==> src/rtl/rom_prefetch_ctrl.sv <==
// Bus-slave front end for the boot/instruction ROM with a one-word sequential prefetch buffer.
// Define ROM_PREFETCH_EN to enable the prefetch buffer; without it every read takes 2 cycles.
module rom_prefetch_ctrl #(
    parameter int ADDR_W = 11,
    parameter int DATA_W = 32
) (
    input  logic              clk,
    input  logic              reset,
    input  logic              cs_,
    input  logic              as_,
    input  logic              rw,
    input  logic [ADDR_W-1:0] addr,
    output logic [DATA_W-1:0] rd_data,
    output logic              rdy_,
    output logic [ADDR_W-1:0] rom_addr,
    input  logic [DATA_W-1:0] rom_data
);

    logic              w_req;
    logic [ADDR_W-1:0] r_req_addr;

    assign w_req = !cs_ && !as_;

`ifdef ROM_PREFETCH_EN
    typedef enum logic [1:0] {S_IDLE, S_WAIT, S_ISSUE, S_PF} state_t;

    state_t            r_state;
    logic              r_pf_valid;
    logic [ADDR_W-1:0] r_pf_addr;
    logic [DATA_W-1:0] r_pf_data;
    logic [ADDR_W-1:0] w_nxt;
    logic              w_hit;

    assign w_nxt = r_req_addr + ADDR_W'(1);
    assign w_hit = r_pf_valid && (r_pf_addr == addr);

    // WAIT/ISSUE address the word after the demand word so PF can capture it.
    always_comb begin
        rom_addr = addr;
        case (r_state)
            S_WAIT, S_ISSUE: rom_addr = w_nxt;
            default:         rom_addr = addr;
        endcase
    end

    always_ff @(posedge clk or negedge reset) begin
        if (!reset) begin
            r_state    <= S_IDLE;
            rd_data    <= '0;
            rdy_       <= 1'b1;
            r_pf_valid <= 1'b0;
            r_pf_addr  <= '0;
            r_pf_data  <= '0;
            r_req_addr <= '0;
        end else begin
            rdy_ <= 1'b1;
            case (r_state)
                S_IDLE: begin
                    if (w_req) begin
                        if (!rw) begin
                            rdy_    <= 1'b0;
                            rd_data <= '0;
                        end else if (w_hit) begin
                            rd_data    <= r_pf_data;
                            rdy_       <= 1'b0;
                            r_req_addr <= addr;
                            r_state    <= S_ISSUE;
                        end else begin
                            r_req_addr <= addr;
                            r_state    <= S_WAIT;
                        end
                    end
                end
                S_WAIT: begin
                    rd_data <= rom_data;
                    rdy_    <= 1'b0;
                    r_state <= S_PF;
                end
                S_ISSUE: r_state <= S_PF;
                S_PF: begin
                    r_pf_data  <= rom_data;
                    r_pf_addr  <= w_nxt;
                    r_pf_valid <= 1'b1;
                    r_state    <= S_IDLE;
                    if (w_req) begin
                        if (!rw) begin
                            rdy_    <= 1'b0;
                            rd_data <= '0;
                        end else if (addr == w_nxt) begin
                            // The prefetched word is on rom_data right now: forward it.
                            rd_data    <= rom_data;
                            rdy_       <= 1'b0;
                            r_req_addr <= addr;
                            r_state    <= S_ISSUE;
                        end else begin
                            r_req_addr <= addr;
                            r_state    <= S_WAIT;
                        end
                    end
                end
                default: r_state <= S_IDLE;
            endcase
        end
    end
`else
    typedef enum logic {S_IDLE, S_WAIT} state_t;

    state_t r_state;

    assign rom_addr = (r_state == S_WAIT) ? r_req_addr : addr;

    always_ff @(posedge clk or negedge reset) begin
        if (!reset) begin
            r_state    <= S_IDLE;
            rd_data    <= '0;
            rdy_       <= 1'b1;
            r_req_addr <= '0;
        end else begin
            rdy_ <= 1'b1;
            case (r_state)
                S_IDLE: begin
                    if (w_req) begin
                        if (!rw) begin
                            rdy_    <= 1'b0;
                            rd_data <= '0;
                        end else begin
                            r_req_addr <= addr;
                            r_state    <= S_WAIT;
                        end
                    end
                end
                S_WAIT: begin
                    rd_data <= rom_data;
                    rdy_    <= 1'b0;
                    r_state <= S_IDLE;
                end
                default: r_state <= S_IDLE;
            endcase
        end
    end
`endif

endmodule

==> config.mk <==
export PLATFORM = asap7
export DESIGN_NAME = rom_prefetch_ctrl
export DESIGN_NICKNAME = d
export VERILOG_FILES = /design/src/rtl/rom_prefetch_ctrl.sv
export SDC_FILE = /design/constraint.sdc
export NUM_CORES = 1
export LEC_CHECK = 0
export BUFFER_PORTS_ARGS = -buffer_cell BUFx4_ASAP7_75t_R
export CAP_MARGIN = 20
export CORE_ASPECT_RATIO = 1.4
export CORE_UTILIZATION = 45
export CORNER = TC
export DETAILED_ROUTE_END_ITERATION = 16
export PLACE_DENSITY_LB_ADDON = 0.05
export SYNTH_ARGS = -nofsm -noshare
export SYNTH_HDL_FRONTEND = slang
export SYNTH_SLANG_ARGS = --single-unit
==> constraint.sdc <==
# times in ps, capacitances in fF
create_clock -name clk -period 190 [get_ports clk]
set_input_delay 0 -clock clk [delete_from_list [all_inputs] [get_ports clk]]
set_output_delay 0 -clock clk [all_outputs]
set_load 1 [all_outputs]
Yosys cells after proc, flatten, opt, wreduce, memory -nomap -nowiden
Cells that the tools add are included.

storage, ports and cells
  output and inout port bits = 44
  bits in read-only memories = 0
  memories kept = 0
  logic and storage cells = 21
  register bits after elaboration = 45
  latch bits = 0
  RAM bits = 0

cells by class
  mux-type cells = 9
  magnitude comparators = 0
  multipliers = 0
  eq/ne operators = 2
  shift operators = 0
  bitwise operators = 1
  reduce and logical (&&, ||, !) cells = 5
  $add $sub $neg = 0
  divide/modulo/power cells = 0

operator list
  operator              number
  $mux W32              2
  $pmux W32 S2          1
  $mux W11              1
  $ne A2 B2 Y1 const B  2
  $pmux W1 S2           2
  $mux W1               3
  $reduce_and A3 Y1     1
  $logic_not A1 Y1      2
  $reduce_and A2 Y1     1
  $logic_and A1 B1 Y1   1
  $not A1 Y1            1

Longest topological paths before layout
Gate-level depths: netlist (run 1).

  word-level depth = 4
  mapped depth = 5
  mapped depth without buffers = 3

Worst setup path after synthesis (run 1)
OpenSTA, ideal clock, no wires.

  kind = register to register
  start = register r_state
  end = register r_req_addr[8]
  stages on the path, launching flop included = 6
  period minus slack after synthesis = 184.1 ps
  data required time = 171.2 ps
  arrival = 165.4 ps
  slack = 5.9 ps
  path through = DFFASRHQNx1 > BUFx6f > AND2x4 > NAND2x1 > BUFx3 > AO21x2

on the way
  longest elaborated chain between the ends = 2

ends and longest elaborated chain
  item                         line  text
  start, declared              108   state_t r_state;
  start signal, assigned       114   r_state <= S_IDLE;
  start signal, assigned       128   r_state <= S_WAIT;
  start signal, assigned       135   r_state <= S_IDLE;
  $not A1 Y1                   --
  $reduce_and A3 Y1 (no line)  --
  end signal, assigned         127   r_req_addr <= addr;
  end, declared                20    logic [ADDR_W-1:0] r_req_addr;

No other way between the ends.
A chain may end at the register's enable or synchronous reset.

Final worst setup path (run 1)
  start = register r_state
  end = output port rom_addr[5]

on the way
  longest elaborated chain between the ends = 1

ends and longest elaborated chain
  item           line  text
  $mux W11       110   assign rom_addr = (r_state == S_WAIT) ? r_req_addr : addr;
  end, declared  15    output logic [ADDR_W-1:0] rom_addr,

No other way between the ends.

==> results of run 1 <==
[synthesized netlist by cell type (all sizes together)]
cell type / number / area (µm²)
AO21: 54 / 5.190
INV: 46 / 2.012
DFFASRHQN: 45 / 17.06
AND3: 43 / 3.762
BUF: 15 / 1.414
AND2: 13 / 1.196
NAND2: 1 / 0.08748
NOR2: 1 / 0.08748
OR3: 1 / 0.1021
TIEHI: 1 / 0.04374
[registers in the layout, indices dropped and copies added, names as in the netlist]
| name | flops |
|---|---|
| r_req_addr | 11 |
| rdy_ | 1 |
| r_state | 1 |
| rd_data | 32 |
[final cells by class]
class                   count  area [µm²]
fillers                   339       12.79
clock buffers               7      0.6124
tie cells                  45       1.968
multi-input cells         114       11.27
flip-flops and latches     45       17.06
repair buffers            215       19.89
well taps                  72       2.100
inverters                  46       2.027
[metrics by stage]
| stage | std cells | util [%] | area (µm²) |
|---|---|---|---|
| finish | 544 | 81.12 | 54.92 |
| global route | 544 | 81.12 | 54.92 |
| CTS | 528 | 78.53 | 53.17 |
| detailed placement | 420 | 64.49 | 43.67 |
| global placement | 420 | 64.49 | 43.67 |
| floorplan | 264 | - | 32.88 |
[power breakdown]
part	internal [mW]	switching [mW]	total [mW]
Clock	0.0497	0.0822	0.132
Sequential	0.255	0.0116	0.267
Combinational	0.171	0.101	0.272
[path summary, 6_finish.rpt]
kind	start	to	slack [ps]	depth (start not counted)
worst max-delay path	r_state	rom_addr[5]	-49	4
worst min-delay path	rom_data[31]	rd_data[31]	3	4
worst max register to register	r_state	r_req_addr[4]	-43	6
worst min register to register	r_req_addr[5]	r_req_addr[5]	68	2
max in group asynchronous	reset	rdy_	86	3
min in group asynchronous	reset	rd_data[17]	14	3
[per-layer routing]
layer	vias to the layer above	part of all wire (%)	routed length (µm)
M2	1495	31	244
M1	1154	-	-
M7	-	0	0
M6	0	0	0
M5	0	7.7	61
M3	202	51	405
M4	57	10	83
[kinds of logic (layout without fill, tap and decap cells)]
logic type | Yosys count | in the layout | share of synthesized area [%]
buf+inv | 61 | 268 | 11.07
simple gates | 59 | 60 | 16.91
compound gates | 54 | 54 | 16.77
flops | 45 | 45 | 55.11
other cells | 1 | 45 | 0.1413
[worst min-delay path: stages]
cell and delay (ps):
BUFx2 15, BUFx4 24, BUFx2 18, AO21x2 22
[timing repair]
item / CTS / global route
setup buffers: 5 / 5
hold endpoints to repair: 89 / 14
endpoints found under the setup margin: 22 / 55
resized for setup: 40 / 13
cloned: 4 / 1
pin swaps: 34 / 2
hold buffers: 92 / 12
==> out/metrics.yaml, run 1 <==
outcome:
  outcome: "complete, but fails checks"
  violations: "negative setup slack"
sta:
  skew_ps: 5.006
  setup_viol_count_final: 55
  worst_hold_slack_ps: 3.118
  clock.fmax_ghz: 4.186
  min_period_ps: 238.9
  finalCritPeriodShare_pct: 125.7
  setup_slack_ps: -48.90
  finalMaxSlewViolations: 0
  finalHoldViolations: 0
  fin_tns_setup_ps: -1468
  tightest_slew_ps: 202.7
  slew_headroom_pct: 36.65
  rsz0062_at_grt: "yes"
final_layout:
  nets: 520
  most-common-layout-cells: "BUFx2 (110), BUFx4 (80), INVx1 (45), DFFASRHQNx1 (45), TIEHIx1 (45)"
  syn_to_final_growth_pct: 77.44
  final_layout_size_suffix_gt1_share_pct: 57.42
  final_common_cell: "BUFx2"
  antennaDiodeCount: 0
worst_setup_path:
  slowest_delay_ps: 85
  worstPathMaxFanout: 8
  arrival_ps: 239
  worst_setup_path_start_kind: "flip-flop"
  path_cells: "BUFx6f -> AND2x4 -> AO21x1 -> BUFx4f"
  critPathSlowestCell: "DFFASRHQNx1"
  end_kind: "output port"
  required_ps: 190
  crit_buf_inv: 2
  worstSetupPathType: "reg -> out"
  critPathTopFamily: "flip-flops"
route:
  ant_nets: 0
  drc: 0
  first_iter_violations: 77
  detail_route.wl_per_cell_um: 1.460
  num_vias: 2908
  wl_um: 794
  dr.pass1.iters: 4
  vias_per_cell: 5.346
die:
  initial_core_util_pct: 45.71
  dieArea_um2: 106.4
  chipWidth_um: 9.009
  dieHeight_um: 11.81
  rows: 36
  ios: 92
  coreArea_um2: 67.71
power_and_ir_drop:
  p_per_area_nw_per_um2: 12210
  vdd_drop_max_v: 0.003974
  fin_total_pwr_mw: 0.6705
  p_leak_nw: 46.27
global_route:
  gr-total-overflow: 0
  m4_usage_pct: 3.454
  grtUsagem3_pct: 20.23
  grt_pass1_vias: 2956
  grt_max_degree: 46
  use_m2_pct: 17.61
  busiest_layer: "M3"
  grt_pass1_wl_um: 1253
  grt_usage_pct: 9.240
placement:
  place_ws_ps: -9.848
  place_congestion: 0.5293
  dpl.hpwl_um: 475.7
  placement.io_buffers: 91
clock_network:
  ctsHtreeMaxLevel: 2
  clock_sinks: 45
  clk_pin_slew_ps: 38
  root_buffer: "BUFx2"
  cts_tree: "built"
  clock_path_buffers: 2
  insertion_delay_ps: 54
  numCtsBuffers: 5
yosys:
  syn_inst: 220
  synth_warnings: 1
  synth_seq_area_share_pct: 55.11
  synthesis.area_um2: 30.95
  ys_seq_elements: 45
  yosys.cell_types.count: 14
  avgSynthCellArea_um2: 0.1407
worst_hold_path:
  hold_class: "in -> reg"
run:
  maxCapViolations: 0
(Power assumes the default switching activity.)
==> run 2: changes to the inputs <==
- CORE_UTILIZATION: 45 -> 41
==> out/metrics.yaml, run 2 (synthesized netlist as in run 1, its figures left out) <==
outcome:
  outcome: "complete, but fails checks"
  violations: "negative setup slack"
placement:
  dp_cells: 422
  placed_cell_area_um2: 43.78
  place_ws_ps: -8.550
  dpl.hpwl_um: 490.7
  placement.io_buffers: 91
  place_congestion: 0.5370
power_and_ir_drop:
  fin_total_pwr_mw: 0.6741
  vdd_drop_max_v: 0.003817
  p_leak_nw: 48.27
  p_per_area_nw_per_um2: 11920
worst_setup_path:
  worst_setup_path_start_kind: "flip-flop"
  required_ps: 190
  reg2reg_slack_ps: -30
  path_cells: "BUFx6f -> BUFx12f -> AND2x4 -> AO21x1 -> BUFx4f"
  r2r-end: "r_req_addr[10]"
  worstSetupPathType: "reg -> out"
  end_kind: "output port"
  arrival_ps: 240
  critPathTopFamily: "flip-flops"
  crit_buf_inv: 3
  reg2reg_depth: 6
  critPathSlowestCell: "DFFASRHQNx1"
  slowest_delay_ps: 73
  regToRegStartpoint: "r_state"
  worstPathMaxFanout: 6
sta:
  worst_hold_slack_ps: 9.701
  setup_slack_ps: -49.51
  finalMaxSlewViolations: 0
  finalCritPeriodShare_pct: 126.1
  min_period_ps: 239.5
  skew_ps: 5.543
  clock.fmax_ghz: 4.175
  slew_headroom_pct: 35.60
  fin_tns_setup_ps: -1421
  finalHoldViolations: 0
  setup_viol_count_final: 53
  rsz0062_at_grt: "yes"
  tightest_slew_ps: 206.1
final_layout:
  regMostFlops: "rd_data"
  multi_input_area_um2: 11.21
  fin_area_um2: 56.57
  final_layout_size_suffix_gt1_share_pct: 59.06
  syn_to_final_growth_pct: 82.76
  regArea_um2: 17.06
  layoutNonFillerInstCount: 565
  final_common_cell: "BUFx2"
  nets: 538
  largest_reg_flops: 32
  final_util_pct: 77.68
  n_fill_cell: 360
  antennaDiodeCount: 0
  most-common-layout-cells: "BUFx2 (132), BUFx4 (80), INVx1 (45), DFFASRHQNx1 (45), TIEHIx1 (45)"
  reg_top3: "rd_data (32), r_req_addr (11)"
clock_network:
  numCtsBuffers: 5
  root_buffer: "BUFx2"
  clk_pin_slew_ps: 39
  ctsHtreeMaxLevel: 2
  cts_tree: "built"
  clock_sinks: 45
  insertion_delay_ps: 56
  clock_path_buffers: 2
die:
  initial_core_util_pct: 42.50
  chipWidth_um: 9.343
  coreArea_um2: 72.83
  dieArea_um2: 114.7
  rows: 37
  dieHeight_um: 12.28
  ios: 92
route:
  ant_nets: 0
  num_vias: 3079
  dr.pass1.iters: 2
  detail_route.wl_per_cell_um: 1.501
  vias_per_cell: 5.450
  drc: 0
  first_iter_violations: 39
  wl_um: 848
worst_hold_path:
  hold_class: "in -> async"
global_route:
  grt_pass1_wl_um: 1333
  grt_pass1_vias: 3074
  grt_max_degree: 46
  grt_usage_pct: 9.094
  gr-total-overflow: 0
run:
  maxCapViolations: 0
[run 2: layout make-up]
cell class	count	share of cell area, %
timing repair buffer	233	38.09
sequential	45	30.15
multi-input combinational	114	19.82
tap	74	3.814
inverter	46	3.608
tie	45	3.479
clock buffer	8	1.031
[run 2: worst reg2reg max path, delay by kind of cell (launching register included)]
family	cells	stage delay (ps)
flops	1	71
buf+inv	3	68
simple gates	2	49
compound gates	1	16
[run 2: routing by layer]
metal / vias up / routed length, µm / global-route usage (%)
M1: 1191 / - / -
M2: 1615 / 267 / 16.89
M3: 219 / 438 / 19.66
M4: 54 / 100 / 4.277
M5: 0 / 42 / 3.642
M6: 0 / 0 / 0
M7: - / 0 / 0
[run 2: timing repair]
action / CTS / global route
setup buffers: 6 / 1
pin swaps: 37 / 14
gates resized for setup: 37 / 12
endpoints found under the hold margin: 89 / 23
setup endpoints to repair: 22 / 56
hold buffers: 101 / 23
gates cloned: 2 / 3
[run 2: how the worst max path moves through the flow]
| stage | start | to | slack, ps | depth (start not counted) |
|---|---|---|---|---|
| 2_1_floorplan | r_state | r_req_addr[8] | 6 | 5 |
| 3_3_place_gp | r_state | r_req_addr[9] | -7 | 3 |
| 3_5_place_dp | r_state | r_req_addr[9] | -9 | 3 |
| 4_1_cts | r_state | rom_addr[5] | -46 | 5 |
| 5_1_grt | r_state | rom_addr[5] | -56 | 5 |
| 6_report | r_state | rom_addr[5] | -50 | 5 |
[run 2: power breakdown]
group | leakage, nW | total, mW | switching, mW | internal [mW]
sequential | 7.26 | 0.266 | 0.0112 | 0.255
clock | 0.546 | 0.127 | 0.0851 | 0.0422
combinational | 40.5 | 0.281 | 0.104 | 0.177
total | 48.3 | 0.674 | 0.200 | 0.474
